`src/rtl/pgpmem_pingpong_sched_pkg.sv`:
```
// Shared geometry, bank-state and FSM encodings for the pgpmem ping-pong scheduler.
package pgpmem_pingpong_sched_pkg;
    localparam int PGPMEM_BANKS      = 2;
    localparam int PGPMEM_DEPTH      = 4096;
    localparam int WEIGHTMEM_CLK_DIV = 2;

    typedef logic [$clog2(PGPMEM_DEPTH/PGPMEM_BANKS)-1:0] PgpHalfAddr;

    typedef enum logic [1:0] {FREE, LOADING, FULL, READING} PgpBankState;
    typedef enum logic       {LD_IDLE, LD_LOAD}             pgp_ld_state_e;
    typedef enum logic [1:0] {RD_IDLE, RD_WAIT, RD_READ}    pgp_rd_state_e;

    // A bank holds a complete tile from the end of its load until its last read.
    function automatic logic bank_holds_tile(PgpBankState s);
        return (s == FULL) || (s == READING);
    endfunction
endpackage

```
`src/rtl/pgpmem_addrgen.sv`:
```
// Bank-local offset generator: steps through [0, limit) by step, repeated passes times.
module pgpmem_addrgen #(
    parameter int OFF_W = 11,
    parameter int LIM_W = 12,
    parameter int CNT_W = 8
) (
    input  logic             clk,
    input  logic             reset,
    input  logic             start,
    input  logic             advance,
    input  logic [LIM_W-1:0] step,
    input  logic [LIM_W-1:0] limit,
    input  logic [CNT_W-1:0] passes,
    output logic [OFF_W-1:0] offset,
    output logic             last
);
    logic [LIM_W-1:0] lim_q;
    logic [CNT_W-1:0] passes_q;
    logic [CNT_W-1:0] pass_cnt;
    logic             wrap;

    assign wrap = (LIM_W'(offset) + step) == lim_q;
    assign last = wrap && (pass_cnt == passes_q - CNT_W'(1));

    always_ff @(posedge clk) begin
        if (reset) begin
            offset   <= '0;
            pass_cnt <= '0;
            lim_q    <= '0;
            passes_q <= '0;
        end else if (start) begin
            offset   <= '0;
            pass_cnt <= '0;
            lim_q    <= limit;
            passes_q <= passes;
        end else if (advance) begin
            if (wrap) begin
                offset   <= '0;
                pass_cnt <= pass_cnt + CNT_W'(1);
            end else begin
                offset <= offset + OFF_W'(step);
            end
        end
    end
endmodule

```
`src/rtl/pgpmem_pingpong_sched.sv`:
```
// Ping-pong scheduler for pgpmem: the loader fills one half while the MXU side
// streams the other half cfg_reuse times.
//   load state | meaning
//   LD_IDLE    | waiting for bank[wbank] FREE and a loader word
//   LD_LOAD    | passing accepted words through to pgpmem
//   read state | meaning
//   RD_IDLE    | no read request pending
//   RD_WAIT    | request latched, waiting for bank[rbank] FULL
//   RD_READ    | one rdreq per cycle until the last pass ends
module pgpmem_pingpong_sched
    import pgpmem_pingpong_sched_pkg::*;
#(
    parameter int DW      = 256,
    parameter int DEPTH   = PGPMEM_DEPTH,
    parameter int CLK_DIV = WEIGHTMEM_CLK_DIV,
    parameter int REUSE_W = 8,
    localparam int AW = $clog2(DEPTH),
    localparam int HW = AW - 1,
    localparam int TW = HW + 1
) (
    input  logic               clk,
    input  logic               reset,
    input  logic [TW-1:0]      cfg_tile_words,
    input  logic [REUSE_W-1:0] cfg_reuse,
    input  logic               ld_valid,
    output logic               ld_ready,
    input  logic [DW-1:0]      ld_data,
    input  logic               rd_start,
    output logic               rd_busy,
    output logic               rd_done,
    output logic               mem_wrreq,
    output logic [AW-1:0]      mem_wraddress,
    output logic [DW-1:0]      mem_d,
    input  logic               mem_ready,
    output logic               mem_rdreq,
    output logic [AW-1:0]      mem_rdaddress,
    output logic [1:0]         bank_full,
    output logic               cfg_err
);
    localparam logic [TW-1:0] HALF_WORDS = TW'(DEPTH / 2);
    localparam logic [TW-1:0] RD_STEP    = TW'(CLK_DIV);
    localparam logic [TW-1:0] WR_STEP    = TW'(1);

    PgpBankState        bank_st    [PGPMEM_BANKS];
    logic [TW-1:0]      bank_words [PGPMEM_BANKS];
    logic               wbank, rbank;
    pgp_ld_state_e      ld_st, ld_nxt;
    pgp_rd_state_e      rd_st, rd_nxt;
    logic               tile_legal, ld_req, ld_go, ld_accept, wr_last;
    logic               rd_go, rd_last;
    logic [HW-1:0]      wr_off, rd_off;
    logic [REUSE_W-1:0] reuse_eff;

    assign tile_legal = (cfg_tile_words != '0) && ((cfg_tile_words % RD_STEP) == '0)
                        && (cfg_tile_words <= HALF_WORDS);
    assign ld_req     = (bank_st[wbank] == FREE) && ld_valid;
    assign ld_accept  = ld_ready && ld_valid;
    assign reuse_eff  = (cfg_reuse == '0) ? REUSE_W'(1) : cfg_reuse;
    assign bank_full  = {bank_holds_tile(bank_st[1]), bank_holds_tile(bank_st[0])};

    always_ff @(posedge clk) begin
        if (reset) ld_st <= LD_IDLE;
        else       ld_st <= ld_nxt;
    end

    always_comb begin
        ld_nxt = ld_st;
        case (ld_st)
            LD_IDLE: if (ld_req && tile_legal) ld_nxt = LD_LOAD;
            LD_LOAD: if (ld_accept && wr_last) ld_nxt = LD_IDLE;
            default: ld_nxt = LD_IDLE;
        endcase
    end

    always_comb begin
        ld_ready = 1'b0;
        ld_go    = 1'b0;
        cfg_err  = 1'b0;
        case (ld_st)
            LD_IDLE: begin
                ld_go   = ld_req && tile_legal;
                cfg_err = ld_req && !tile_legal;
            end
            LD_LOAD: ld_ready = mem_ready;
            default: ;
        endcase
    end

    // Write side is a pure passthrough of the accepted word, zeroed otherwise.
    assign mem_wrreq     = ld_accept;
    assign mem_wraddress = ld_accept ? {wbank, wr_off} : '0;
    assign mem_d         = ld_accept ? ld_data : '0;

    always_ff @(posedge clk) begin
        if (reset) rd_st <= RD_IDLE;
        else       rd_st <= rd_nxt;
    end

    always_comb begin
        rd_nxt = rd_st;
        case (rd_st)
            RD_IDLE: if (rd_start) rd_nxt = RD_WAIT;
            RD_WAIT: if (bank_st[rbank] == FULL) rd_nxt = RD_READ;
            RD_READ: if (rd_last) rd_nxt = RD_IDLE;
            default: rd_nxt = RD_IDLE;
        endcase
    end

    always_comb begin
        rd_busy       = (rd_st != RD_IDLE);
        rd_go         = (rd_st == RD_WAIT) && (bank_st[rbank] == FULL);
        mem_rdreq     = (rd_st == RD_READ);
        rd_done       = (rd_st == RD_READ) && rd_last;
        mem_rdaddress = (rd_st == RD_READ) ? {rbank, rd_off} : '0;
    end

    // Load and read sides never touch the same bank in one cycle: each only
    // moves banks out of the states it owns.
    always_ff @(posedge clk) begin
        if (reset) begin
            for (int b = 0; b < PGPMEM_BANKS; b++) begin
                bank_st[b]    <= FREE;
                bank_words[b] <= '0;
            end
            wbank <= 1'b0;
            rbank <= 1'b0;
        end else begin
            if (ld_go) begin
                bank_st[wbank]    <= LOADING;
                bank_words[wbank] <= cfg_tile_words;
            end
            if (ld_accept && wr_last) begin
                bank_st[wbank] <= FULL;
                wbank          <= ~wbank;
            end
            if (rd_go) bank_st[rbank] <= READING;
            if (rd_done) begin
                bank_st[rbank] <= FREE;
                rbank          <= ~rbank;
            end
        end
    end

    pgpmem_addrgen #(.OFF_W(HW), .LIM_W(TW), .CNT_W(1)) u_wr_gen (
        .clk     (clk),
        .reset   (reset),
        .start   (ld_go),
        .advance (ld_accept),
        .step    (WR_STEP),
        .limit   (cfg_tile_words),
        .passes  (1'b1),
        .offset  (wr_off),
        .last    (wr_last)
    );

    pgpmem_addrgen #(.OFF_W(HW), .LIM_W(TW), .CNT_W(REUSE_W)) u_rd_gen (
        .clk     (clk),
        .reset   (reset),
        .start   (rd_go),
        .advance (mem_rdreq),
        .step    (RD_STEP),
        .limit   (bank_words[rbank]),
        .passes  (reuse_eff),
        .offset  (rd_off),
        .last    (rd_last)
    );

    a_wr_needs_ready: assert property (@(posedge clk) disable iff (reset)
        mem_wrreq |-> mem_ready);
    a_bank_exclusive: assert property (@(posedge clk) disable iff (reset)
        !(mem_wrreq && mem_rdreq && (wbank == rbank)));
    a_tile_multiple: assert property (@(posedge clk) disable iff (reset)
        (ld_st == LD_LOAD) |-> ((bank_words[wbank] % RD_STEP) == '0));
endmodule
```
`config.mk`:
```
export PLATFORM = ihp-sg13g2
export DESIGN_NAME = pgpmem_pingpong_sched
export DESIGN_NICKNAME = d
export VERILOG_FILES = /design/src/rtl/pgpmem_pingpong_sched_pkg.sv /design/src/rtl/pgpmem_addrgen.sv /design/src/rtl/pgpmem_pingpong_sched.sv
export SDC_FILE = /design/constraint.sdc
export NUM_CORES = 1
export LEC_CHECK = 0
export ABC_AREA = 1
export BUFFER_PORTS_ARGS = -buffer_cell sg13g2_buf_2
export CAP_MARGIN = 30
export CORE_MARGIN = 30
export CORE_UTILIZATION = 46
export DETAILED_ROUTE_END_ITERATION = 12
export GPL_TIMING_DRIVEN = 0
export PLACE_DENSITY = 0.86
export SLEW_MARGIN = 20
export SYNTH_ARGS = -nofsm -noshare
export SYNTH_HDL_FRONTEND = slang
export SYNTH_HIERARCHICAL = 1
export SYNTH_SLANG_ARGS = --single-unit
```
`constraint.sdc`:
```
create_clock -name clk -period 2.6 [get_ports clk]
set_input_delay 0.13 -clock clk [delete_from_list [all_inputs] [get_ports clk]]
set_output_delay 0.13 -clock clk [all_outputs]
set_load 0.005 [all_outputs]
```
Yosys cells after proc, flatten, opt, wreduce, memory -nomap -nowiden
Memories as Yosys holds them, arrays and structs flattened. A register that Yosys moved wholly into a read port is not among the register bits.
Index checks and enable logic that the tools add are counted.
{ "word_totals": {"reg_bits": 57, "mem_bits_rw": 28, "in_bits": 281, "output_inout_bits": 288, "elab_cells": 114, "mem_count": 2} }
{ "classes": {"n_addsub": 8, "n_lt_le_gt_ge": 1, "n_eq_ne": 14, "n_mux": 45, "n_bitwise": 5, "reduce_logical": 28} }
{ "mem_list": {"columns": ["name", "depth", "word_bits", "rd", "rd_clocked_by_memory_dff", "write_ports", "line_no", "source"], "rows": [
  ["bank_words", 2, 12, 1, 1, 2, "pgpmem_pingpong_sched.sv:45", "logic [TW-1:0] bank_words [PGPMEM_BANKS];"],
  ["bank_st", 2, 2, 4, 2, 2, "pgpmem_pingpong_sched.sv:44", "PgpBankState bank_st [PGPMEM_BANKS];"]
]} }
{ "op_table": {"columns": ["operator", "n"], "rows": [
  ["two-way mux 256 bit", 1],
  ["two-way mux 12 bit", 3],
  ["two-way mux 1 bit", 29],
  ["== test 12 bit", 2],
  ["two-way mux 11 bit", 2],
  ["two-way mux 2 bit", 7],
  ["adder 11 x 1 -> 12 bit (second input constant)", 1],
  ["adder 11 x 2 -> 12 bit (second input constant)", 1],
  ["== test 2 bit (second input constant)", 6],
  ["less-or-equal comparator 12 bit (second input constant)", 1],
  ["zero test 12 bit", 1],
  ["nonzero test 12 bit", 1],
  ["OR reduction 12 bit", 1],
  ["adder 11 x 1 -> 11 bit (second input constant)", 1],
  ["adder 11 x 2 -> 11 bit (second input constant)", 1],
  ["logical AND 1 bit", 11],
  ["adder 8 x 1 -> 8 bit (second input constant)", 1],
  ["== test 8 bit", 1],
  ["zero test 8 bit", 1],
  ["two-way mux 8 bit", 1],
  ["OR reduction 2 bit", 4],
  ["subtractor 8 x 1 -> 8 bit (second input constant)", 1],
  ["one-hot mux 2 bit (3 select lines)", 1],
  ["zero test 2 bit", 2],
  ["14 further kinds", 20]
]} }

Longest topological paths before layout
Gate-level depths: netlist of run 1.
{ "logic_depth": {"ltp_word": 11, "ltp_mapped": 29, "ltp_nobuf": 28} }

By module
The synthesis of run 1 kept the hierarchy.
{ "modules_own_cells": {"columns": ["mod", "n_inst", "cells_each", "area_per_inst_um2", "seq_area_each_um2"], "rows": [
  ["pgpmem_pingpong_sched", 1, 542, 6207.1, 1714.6],
  ["pgpmem_addrgen (u_rd_gen)", 1, 357, 4615.8, 1910.6],
  ["pgpmem_addrgen (u_wr_gen)", 1, 246, 3246.0, 1224.7]
]} }

Least setup slack after synthesis of run 1
Ideal clock, no wire load.
{ "synth_timing": {"path_type": "register to register", "startpoint": "register u_rd_gen.offset[2]", "endpoint": "memory bank_st[0][0] in the netlist's numbering", "setup_ns": 0.118, "arrival_ns": 2.091, "required_ns": 2.482, "path_slack_ns": 0.392, "stages_incl_launch_ff": 26, "path_buffers": 1, "period_less_slack_ns": 2.208, "cell_sequence": "dfrbpq_1 xor2_1 nand2_1 nand2_2 nand2_2 nand3_1 nand3_1 nand2_1 xor2_1 xnor2_1 nand2_1 nor2_1 nand3_1 nor2_2 nand2_2 buf_2 nor2b_1 inv_1 nor2_2 o21ai_1 nor2_1 inv_1 nor2_1 inv_1 nor2b_1 nand2_1"} }
{ "synth_lines": {"columns": ["item", "line_no", "source"], "rows": [
  ["start: declaration", "pgpmem_addrgen.sv:14", "output logic [OFF_W-1:0] offset,"],
  ["start signal: assignment", "pgpmem_addrgen.sv:41", "offset <= offset + OFF_W'(step);"],
  ["end: declaration", "pgpmem_pingpong_sched.sv:44", null]
]} }

==> impl_metrics.json, run 1 <==
{
  "critPathCaptureType": "flop",
  "syn_area_um2": 14100,
  "slew_headroom_pct": 89.6,
  "gp_congestion": 0.823,
  "tns_ns": -0.174,
  "ys.flop_type": "dfrbpq_1",
  "cts_max_path_buffers": 2,
  "fillers": 1419,
  "p_comb_share_pct": 12.3,
  "metal4_length_um": 5890,
  "syn_inst": 1145,
  "startpoint": "u_rd_gen/offset[1]$_SDFFE_PP0P_",
  "postRouteAntennaNets": 0,
  "p_leak_nw": 673,
  "critPathKind": "reg -> reg",
  "crit_slowest_cell": "dfrbpq_2",
  "grtUsageTotal_pct": 15.4,
  "yosys-top-cells-count": "292 x nor2b_1, 180 x nand2_1, 103 x inv_1",
  "grt_pass1_vias": 9926,
  "peakVddDrop_mv": 4.13,
  "max_cap_violations": 0,
  "status": "finished with violations",
  "yosysMostFrequentCell": "nor2b_1",
  "cp_common_cell": "nand3_1",
  "finalNetCount": 2275,
  "avgSynthCellArea_um2": 12.3,
  "grt_pass1_wl_um": 89100,
  "dr_total_vias": 11100,
  "pin_count": 569,
  "drt-initial-drc-count": 857,
  "seqPwrFrac_pct": 52.3,
  "final_util_pct": 73.7,
  "num_antenna_cells": 0,
  "cp_slowest_stage_delay_ns": 0.20,
  "synth_area_leader_cell": "dfrbpq_1",
  "layout_setup_ws_ns": -0.0438,
  "synth-seq-area-share_pct": 34.5,
  "placed_area_um2": 20600,
  "cts_sinks": 99,
  "wl_metal2_um": 33300,
  "grt_max_degree": 17,
  "switching_share_pct": 17.6,
  "p_sw_w": 0.000708,
  "wl_per_cell_um": 34.7,
  "r2r_end": "bank_st[0][1]$_DFFE_PP_",
  "timing.final.crit_share_pct": 102,
  "powerDensity_nw_per_um2": 180,
  "hp-start": "cfg_tile_words[4]",
  "start_util_pct": 46.4,
  "synth_top_area_share_pct": 34.5,
  "clock-root-buffer": "buf_8",
  "finalSetupViolCount": 7,
  "required_ns": 2.77,
  "worstMarginPinSlew_ns": 0.261,
  "area_growth_pct": 58.7,
  "port_buffers": 568,
  "worstRegToRegCells": 28,
  "cts_tree": "built",
  "avgViaCountPerCell": 5.55,
  "netlist_top_cells_area": "dfrbpq_1 34%, nor2b_1 19%, nand2_1 9.3%, a21oi_1 4.1%, nand3_1 4.0%",
  "antenna_found_initial": 0,
  "hold_slack_ns": 0.0368,
  "r2r_start": "u_rd_gen/offset[1]$_SDFFE_PP0P_",
  "ys_ff_latch": 99,
  "rsz0062_at_grt": "true",
  "period_needed_ns": 2.64,
  "final_cell_area_um2": 22300,
  "wl_metal3_um": 29500,
  "drc_errors": 0,
  "drive_gt1_share_pct": 35.5,
  "cp-endpoint": "bank_st[0][1]$_DFFE_PP_",
  "fmax_mhz": 378,
  "drv_slew": 0,
  "clock_skew_ns": 0.0210,
  "wl_um": 69500,
  "pwr-share-clk_pct": 35.4,
  "place_hpwl_um": 59500,
  "violations": "fanout limit, setup timing",
  "finalHoldViolCount": 0,
  "worstSetupStartpointType": "flop",
  "yosys_warnings": 5,
  "coreArea_um2": 30300,
  "path_clk_slew_ns": 0.03,
  "overflow": 0,
  "synth_cell_types": 31,
  "p_int_w": 0.00330,
  "drv_fanout": 1,
  "die_h_um": 235,
  "crit_path_max_fanout": 4,
  "clock_latency_ns": 0.31,
  "cts_buffers": 17,
  "worstPathArrival_ns": 2.82,
  "hp-class": "in -> reg",
  "die_w_um": 235,
  "rows": 46,
  "first_pass_iters": 5,
  "nWellTaps": 0,
  "die-area_um2": 55200,
  "reg2reg_slack_ns": -0.04,
  "ctsHtreeMaxLevel": 4
}
[registers in the layout, summed over array words and instances (netlist names), named ones only]
register / flops
u_rd_gen/passes_q: 8
rd_st: 2
rbank: 1
bank_st: 4
ld_st: 1
wbank: 1
bank_words: 24
u_rd_gen/pass_cnt: 8
u_wr_gen/lim_q: 12
u_wr_gen/passes_q: 1
u_rd_gen/lim_q: 12
u_wr_gen/pass_cnt: 1
u_rd_gen/offset: 11
u_wr_gen/offset: 11
[placed cells by master (no fill, tap or decap), drive strengths merged]
cell         Yosys  layout
nor2b          292     292
a21o             3       3
xnor2           33      33
dlygate4sd2      2       2
nor3             7       7
inv            109     122
nand2          216     216
nor4             3       3
dlygate4sd3      0       7
dfrbpq          99      99
buf             57     755
a21oi           75      75
tiehi            3     104
or2              5       5
tielo            1      42
nand4            6       6
nor2            66      66
o21ai           58      58
xor2            15      15
and2             4       4
nand2b          18      18
mux2            11      11
nand3           62      62
[metal layers]
metal	GRT usage (%)	vias up	part of all wire, %
Metal1	-	5186	-
Metal2	36.8	5212	48
Metal3	23.5	695	42
Metal4	2.16	40	8.5
Metal5	0.617	-	1.2
[through the flow]
step / setup slack [ns] / cells / total power, W
after detailed placement: -0.574 / 1908 / 0.00257
final: -0.0438 / 2005 / 0.00401
after global routing: -0.258 / 2005 / 0.00411
after global placement: -0.00869 / 1855 / 0.00255
after floorplan: 0.392 / 1287 / 0.00234
after CTS: 0.00510 / 1971 / 0.00398
[how the worst min path moves through the flow]
stage	to	slack, ns	depth (start not counted)
finish	bank_words[0][4]$_SDFFCE_PN0P_	0.04	3
global route	bank_words[0][4]$_SDFFCE_PN0P_	0.02	3
CTS	u_rd_gen/passes_q[1]$_SDFFE_PP0P_	0.001	3
detailed placement	bank_words[0][0]$_SDFFCE_PN0P_	0.28	2
global placement	bank_words[0][0]$_SDFFCE_PN0P_	0.27	2
floorplan	bank_words[0][10]$_SDFFCE_PN0P_	0.23	2
[power by group through the flow]
stage	logic [W]	clock network, W	registers, W
final	0.000493	0.00142	0.00210
after global routing	0.000525	0.00149	0.00210
after CTS	0.000459	0.00142	0.00210
after detailed placement	0.000451	0	0.00212
after global placement	0.000433	0	0.00211
after floorplan	0.000226	0	0.00211
[cell families (layout without fill, tap and decap cells)]
group | after synthesis | in the layout | synth area share (%)
multiplexers | 11 | 11 | 1.42
AND/OR/NAND/NOR | 679 | 679 | 41.7
XOR/XNOR | 48 | 48 | 4.95
AO/OA/AOI/OAI | 136 | 136 | 9.27
other | 4 | 146 | 0.206
buffers and inverters | 168 | 886 | 7.96
flip-flops | 99 | 99 | 34.5
[area by class of cell]
type | count | area, um2 | area share [%]
clock buffers | 17 | 749 | 3.36
clock inverters | 13 | 70.8 | 0.317
repair buffers | 690 | 6270 | 28.1
flip-flops and latches | 99 | 4860 | 21.8
multi-input cells | 874 | 8180 | 36.6
tie cells | 146 | 1060 | 4.75
plain buffers | 57 | 528 | 2.37
inverters | 109 | 611 | 2.74
[critical path: cells and delay by family (launching register included)]
kind | cells | cell delay, ns
flops | 1 | 0.20
compound gates | 2 | 0.23
simple gates | 21 | 1.64
buf+inv | 5 | 0.43
[timing repair]
action | in CTS | in global routing
hold buffers | 1 | 6
endpoints found under the setup margin | 31 | 33
setup buffers | 33 | 34
pin swaps | 14 | 32
endpoints found under the hold margin | 1 | 6
cloned | 0 | 0
resized for setup | 16 | 45
No activity file was read; power rests on OpenSTA's default activity.
==> inputs of run 2 (changes only) <==
- RECOVER_POWER: default -> 100
==> impl_metrics.json, run 2 (same netlist as run 1, synthesis figures left out) <==
{
  "port_buffers": 568,
  "fillers": 1599,
  "p_comb_share_pct": 12.1,
  "clock_skew_ns": 0.0202,
  "finalSetupViolCount": 6,
  "cts_buffers": 17,
  "num_antenna_cells": 0,
  "drv_fanout": 1,
  "largest_reg_flops": 24,
  "place_ws_ns": -0.574,
  "placed_area_um2": 20600,
  "wl_per_cell_um": 34.5,
  "drive_gt1_share_pct": 21.0,
  "critPathCaptureType": "flop",
  "drt-initial-drc-count": 962,
  "die_w_um": 235,
  "rows": 46,
  "final_util_pct": 71.9,
  "reg2reg_slack_ns": -0.05,
  "r2r_start": "u_rd_gen/offset[1]$_SDFFE_PP0P_",
  "hp-start": "cfg_tile_words[4]",
  "critPathKind": "reg -> reg",
  "cts_tree": "built",
  "grt_pass1_wl_um": 89100,
  "place_hpwl_um": 59500,
  "drc_errors": 0,
  "final_cell_area_um2": 21800,
  "violations": "fanout limit, setup timing",
  "area_growth_pct": 54.8,
  "nWellTaps": 0,
  "fmax_mhz": 378,
  "status": "finished with violations",
  "die_h_um": 235,
  "p_leak_nw": 655,
  "drv_slew": 0,
  "hp-class": "in -> reg",
  "finalHoldViolCount": 0,
  "top_register": "bank_words",
  "clock_latency_ns": 0.31,
  "grt_pass1_vias": 9926,
  "cp_slowest_stage_delay_ns": 0.20,
  "slew_headroom_pct": 87.7,
  "wl_um": 69200,
  "layout_setup_ws_ns": -0.0457,
  "grtUsageTotal_pct": 15.4,
  "final_common_cell": "buf_1",
  "r2r_end": "bank_st[0][1]$_DFFE_PP_",
  "coreArea_um2": 30300,
  "max_cap_violations": 0,
  "start_util_pct": 46.4,
  "multi_input_area_um2": 8160,
  "hold_depth": 3,
  "peakVddDrop_mv": 4.12,
  "pwr-share-clk_pct": 35.6,
  "crit_path_max_fanout": 4,
  "holdPathEnd": "bank_words[0][4]$_SDFFCE_PN0P_",
  "cts_max_path_buffers": 2,
  "period_needed_ns": 2.65,
  "die-area_um2": 55200,
  "first_pass_iters": 5,
  "worstPathArrival_ns": 2.82,
  "overflow": 0,
  "clock-root-buffer": "buf_8",
  "required_ns": 2.77,
  "seqPwrFrac_pct": 52.4,
  "timing.final.crit_share_pct": 102,
  "cts_sinks": 99,
  "grt_max_degree": 17,
  "crit_slowest_cell": "dfrbpq_2",
  "avgViaCountPerCell": 5.53,
  "total_power_w": 0.00400,
  "placed_cells": 1908,
  "worstMarginPinSlew_ns": 0.309,
  "crit_family": "simple AND/OR/NAND/NOR gates",
  "finalNetCount": 2275,
  "cp_common_cell": "nand3_1",
  "gp_congestion": 0.823,
  "ctsHtreeMaxLevel": 4,
  "worstSetupStartpointType": "flop",
  "pin_count": 569,
  "switching_share_pct": 17.7,
  "p_sw_w": 0.000707,
  "layout.cells.non_filler": 2005,
  "powerDensity_nw_per_um2": 184,
  "reg_top3": "bank_words x24, u_rd_gen/lim_q x12, u_wr_gen/lim_q x12",
  "rsz0062_at_grt": "true",
  "path_clk_slew_ns": 0.03,
  "worstRegToRegCells": 28,
  "p_int_w": 0.00329,
  "dr_total_vias": 11100,
  "postRouteAntennaNets": 0,
  "final_cell_mix": "435 x buf_1, 290 x buf_2, 289 x nor2b_1",
  "regArea_um2": 4860,
  "critPathBufInv": 5,
  "startpoint": "u_rd_gen/offset[1]$_SDFFE_PP0P_",
  "antenna_found_initial": 0
}
run 2: cell types whose count changed in the layout (fill, tap and decap cells not counted):
cell | before | now
a21oi_2 | 12 | 11
buf_2 | 576 | 290
inv_1 | 114 | 115
nor2_2 | 18 | 17
nor2_1 | 48 | 49
nor3_1 | 5 | 6
buf_1 | 149 | 435
a21oi_1 | 63 | 64
nor3_2 | 2 | 1
inv_2 | 7 | 6
run 2: routing by layer:
layer	vias up	GRT usage, %	routed length, um
Metal1	5193	-	-
Metal2	5232	36.8	32300
Metal5	-	0.617	657
Metal3	642	23.5	29800
Metal4	26	2.16	6500
run 2: cell type report:
class	instances	share of cell area, %
plain buffers	57	2.41
flip-flops and latches	99	22.3
clock inverters	13	0.325
clock buffers	17	3.44
multi-input cells	874	37.5
tie cells	146	4.86
inverters	109	2.80
repair buffers	690	26.4
run 2: worst max-delay path by stage:
stage / end / cells past startpoint / slack [ns]
3_5_place_dp: bank_words[0][11]$_SDFFCE_PN0P_ / 26 / -0.57
2_1_floorplan: bank_st[0][0]$_DFFE_PP_ / 25 / 0.39
6_report: bank_st[0][1]$_DFFE_PP_ / 28 / -0.05
3_3_place_gp: bank_st[0][0]$_DFFE_PP_ / 25 / -0.009
4_1_cts: bank_words[0][6]$_SDFFCE_PN0P_ / 26 / 0.005
5_1_grt: bank_st[0][1]$_DFFE_PP_ / 28 / -0.26
run 2: repair_timing:
item	CTS	global route
hold buffers	1	6
cloned	0	0
setup buffers	33	34
setup endpoints to repair	31	33
hold endpoints to repair	1	6
pin swaps	14	32
gates resized for setup	16	45
run 2: power by group through the flow:
stage | combinational, W | clock [W] | sequential, W
after detailed placement | 0.000451 | 0 | 0.00212
after CTS | 0.000459 | 0.00142 | 0.00210
after floorplan | 0.000226 | 0 | 0.00211
after global placement | 0.000433 | 0 | 0.00211
after global routing | 0.000515 | 0.00149 | 0.00210
final | 0.000483 | 0.00142 | 0.00210
run 2: worst reg2reg max path, delay by kind of cell (launching register included):
kind	cells	stage delay (ns)
AOI/OAI and AO/OA	2	0.24
buffers and inverters	5	0.44
DFF	1	0.20
and+or+nand+nor	21	1.64
run 2: stage by stage:
stage / hold slack [ns] / TNS, ns
finish: 0.0341 / -0.140
global route: 0.0159 / -4.40
CTS: 0.00106 / 0
detailed placement: 0.280 / -11.20
global placement: 0.271 / -0.00869
floorplan: 0.226 / 0
==> inputs of run 3 (changes only) <==
- CORE_ASPECT_RATIO: default -> 0.9
==> impl_metrics.json, run 3 (same netlist as run 1, synthesis figures left out) <==
{
  "clock_skew_ns": 0.00688,
  "timing.final.crit_share_pct": 106,
  "drv_fanout": 1,
  "drc_errors": 0,
  "cts_sinks": 99,
  "max_cap_violations": 0,
  "powerDensity_nw_per_um2": 184,
  "drt-initial-drc-count": 922,
  "wl_per_cell_um": 40.0,
  "gp_congestion": 0.839,
  "die_h_um": 226,
  "period_needed_ns": 2.76,
  "rows": 43,
  "cts_buffers": 17,
  "worstSetupStartpointType": "flop",
  "postRouteAntennaNets": 0,
  "drive_gt1_share_pct": 20.7,
  "largest_reg_flops": 24,
  "hp-class": "in -> reg",
  "fmax_mhz": 362,
  "reg_top3": "bank_words x24, u_rd_gen/lim_q x12, u_wr_gen/lim_q x12",
  "finalHoldViolCount": 0,
  "cts_max_path_buffers": 2,
  "p_leak_nw": 621,
  "pin_count": 569,
  "peakVddDrop_mv": 5.17,
  "grtUsageTotal_pct": 17.6,
  "nWellTaps": 0,
  "cp_common_cell": "nand2_2",
  "final_common_cell": "buf_1",
  "place_ws_ns": -0.625,
  "grt_pass1_vias": 10400,
  "antenna_found_initial": 5,
  "placed_cells": 1910,
  "worstMarginPinSlew_ns": 0.389,
  "slew_headroom_pct": 84.5,
  "grt_busiest_layer": "Metal2",
  "cp_slowest_stage_delay_ns": 0.21,
  "grt_max_degree": 17,
  "cts_tree": "built",
  "wl_um": 81400,
  "status": "finished with violations",
  "die_w_um": 244,
  "layout_setup_ws_ns": -0.159,
  "start_util_pct": 47.1,
  "grt_util_metal3_pct": 28.4,
  "coreArea_um2": 29900,
  "die-area_um2": 55200,
  "rsz0062_at_grt": "true",
  "finalNetCount": 2305,
  "first_pass_iters": 5,
  "avgViaCountPerCell": 5.77,
  "clock_latency_ns": 0.30,
  "area_growth_pct": 56.4,
  "grt_pass1_wl_um": 98500,
  "place_hpwl_um": 69100,
  "path_clk_slew_ns": 0.03,
  "finalSetupViolCount": 26,
  "critPathCaptureType": "flop",
  "violations": "fanout limit, setup timing",
  "worstPathArrival_ns": 2.93,
  "port_buffers": 568,
  "required_ns": 2.77,
  "final_cell_mix": "462 x buf_1, 293 x buf_2, 290 x nor2b_1",
  "grtUsagemetal4_pct": 2.07,
  "top_register": "bank_words",
  "metal4_length_um": 7760,
  "layout.cells.non_filler": 2037,
  "dr_total_vias": 11800,
  "ctsHtreeMaxLevel": 4,
  "wl_metal2_um": 33500,
  "grtUsagemetal2_pct": 37.2,
  "clock-root-buffer": "buf_8",
  "critPathKind": "reg -> reg",
  "drv_slew": 0,
  "crit_slowest_cell": "dfrbpq_2",
  "wl_metal3_um": 35700,
  "crit_path_max_fanout": 5,
  "fillers": 1569,
  "overflow": 0
}
-- run 3: per-layer routing --
metal / up-vias / part of all wire, %
Metal3: 890 / 44
Metal5: - / 5.5
Metal2: 5507 / 41
Metal1: 5251 / -
Metal4: 114 / 9.5
-- run 3: what timing repair did --
item                       in CTS  in global routing
setup buffers                  31                 69
pin swaps                      15                 26
hold endpoints to repair        4                  1
setup endpoints to repair      33                 34
hold buffers                    4                  1
gates resized for setup        18                 45
-- run 3: area by class of cell --
| cell class | count | area [um2] | share of cell area (%) |
|---|---|---|---|
| tie cells | 146 | 1060 | 4.82 |
| multi-input cells | 874 | 8140 | 37.0 |
| flip-flops and latches | 99 | 4860 | 22.1 |
| repair buffers | 720 | 6000 | 27.3 |
| plain buffers | 57 | 504 | 2.29 |
| clock inverters | 13 | 70.8 | 0.322 |
| diodes | 2 | 10.9 | 0.0495 |
| inverters | 109 | 611 | 2.78 |
| clock buffers | 17 | 749 | 3.41 |
-- run 3: where the power goes --
group          switching (W)  total, W  internal, W
clock network       0.000502   0.00144     0.000937
registers         0.00000903   0.00210      0.00209
logic               0.000236  0.000505     0.000269
total               0.000747   0.00404      0.00329
-- run 3: critical path, delay by kind of cell, from the launching register on --
kind / cells / cell delay, ns
AOI/OAI and AO/OA: 1 / 0.17
buffers and inverters: 8 / 0.74
DFF: 1 / 0.21
and+or+nand+nor: 19 / 1.51
-- run 3: metrics by stage --
stage               hold slack [ns]  cell area, um2  power [W]  utilization (%)  setup TNS (ns)
floorplan                     0.226           15100    0.00234                -               0
global placement              0.269           20300    0.00256             67.8          -0.317
detailed placement            0.274           20700    0.00258             69.1          -11.55
CTS                        0.000318           21800    0.00400             73.0               0
global route                0.00741           22000    0.00413             73.6           -7.28
finish                       0.0294           22000    0.00404             73.6           -1.91
-- run 3: final timing paths --
path / startpoint / endpoint / slack, ns / cells after the start
max: u_wr_gen/offset[0]$_SDFFE_PP0P_ / bank_words[0][5]$_SDFFCE_PN0P_ / -0.16 / 28
min: cfg_tile_words[10] / bank_words[0][10]$_SDFFCE_PN0P_ / 0.03 / 3
max reg2reg: u_wr_gen/offset[0]$_SDFFE_PP0P_ / bank_words[0][5]$_SDFFCE_PN0P_ / -0.16 / 28
min reg2reg: bank_words[1][0]$_SDFFCE_PN0P_ / bank_words[1][0]$_SDFFCE_PN0P_ / 0.29 / 1
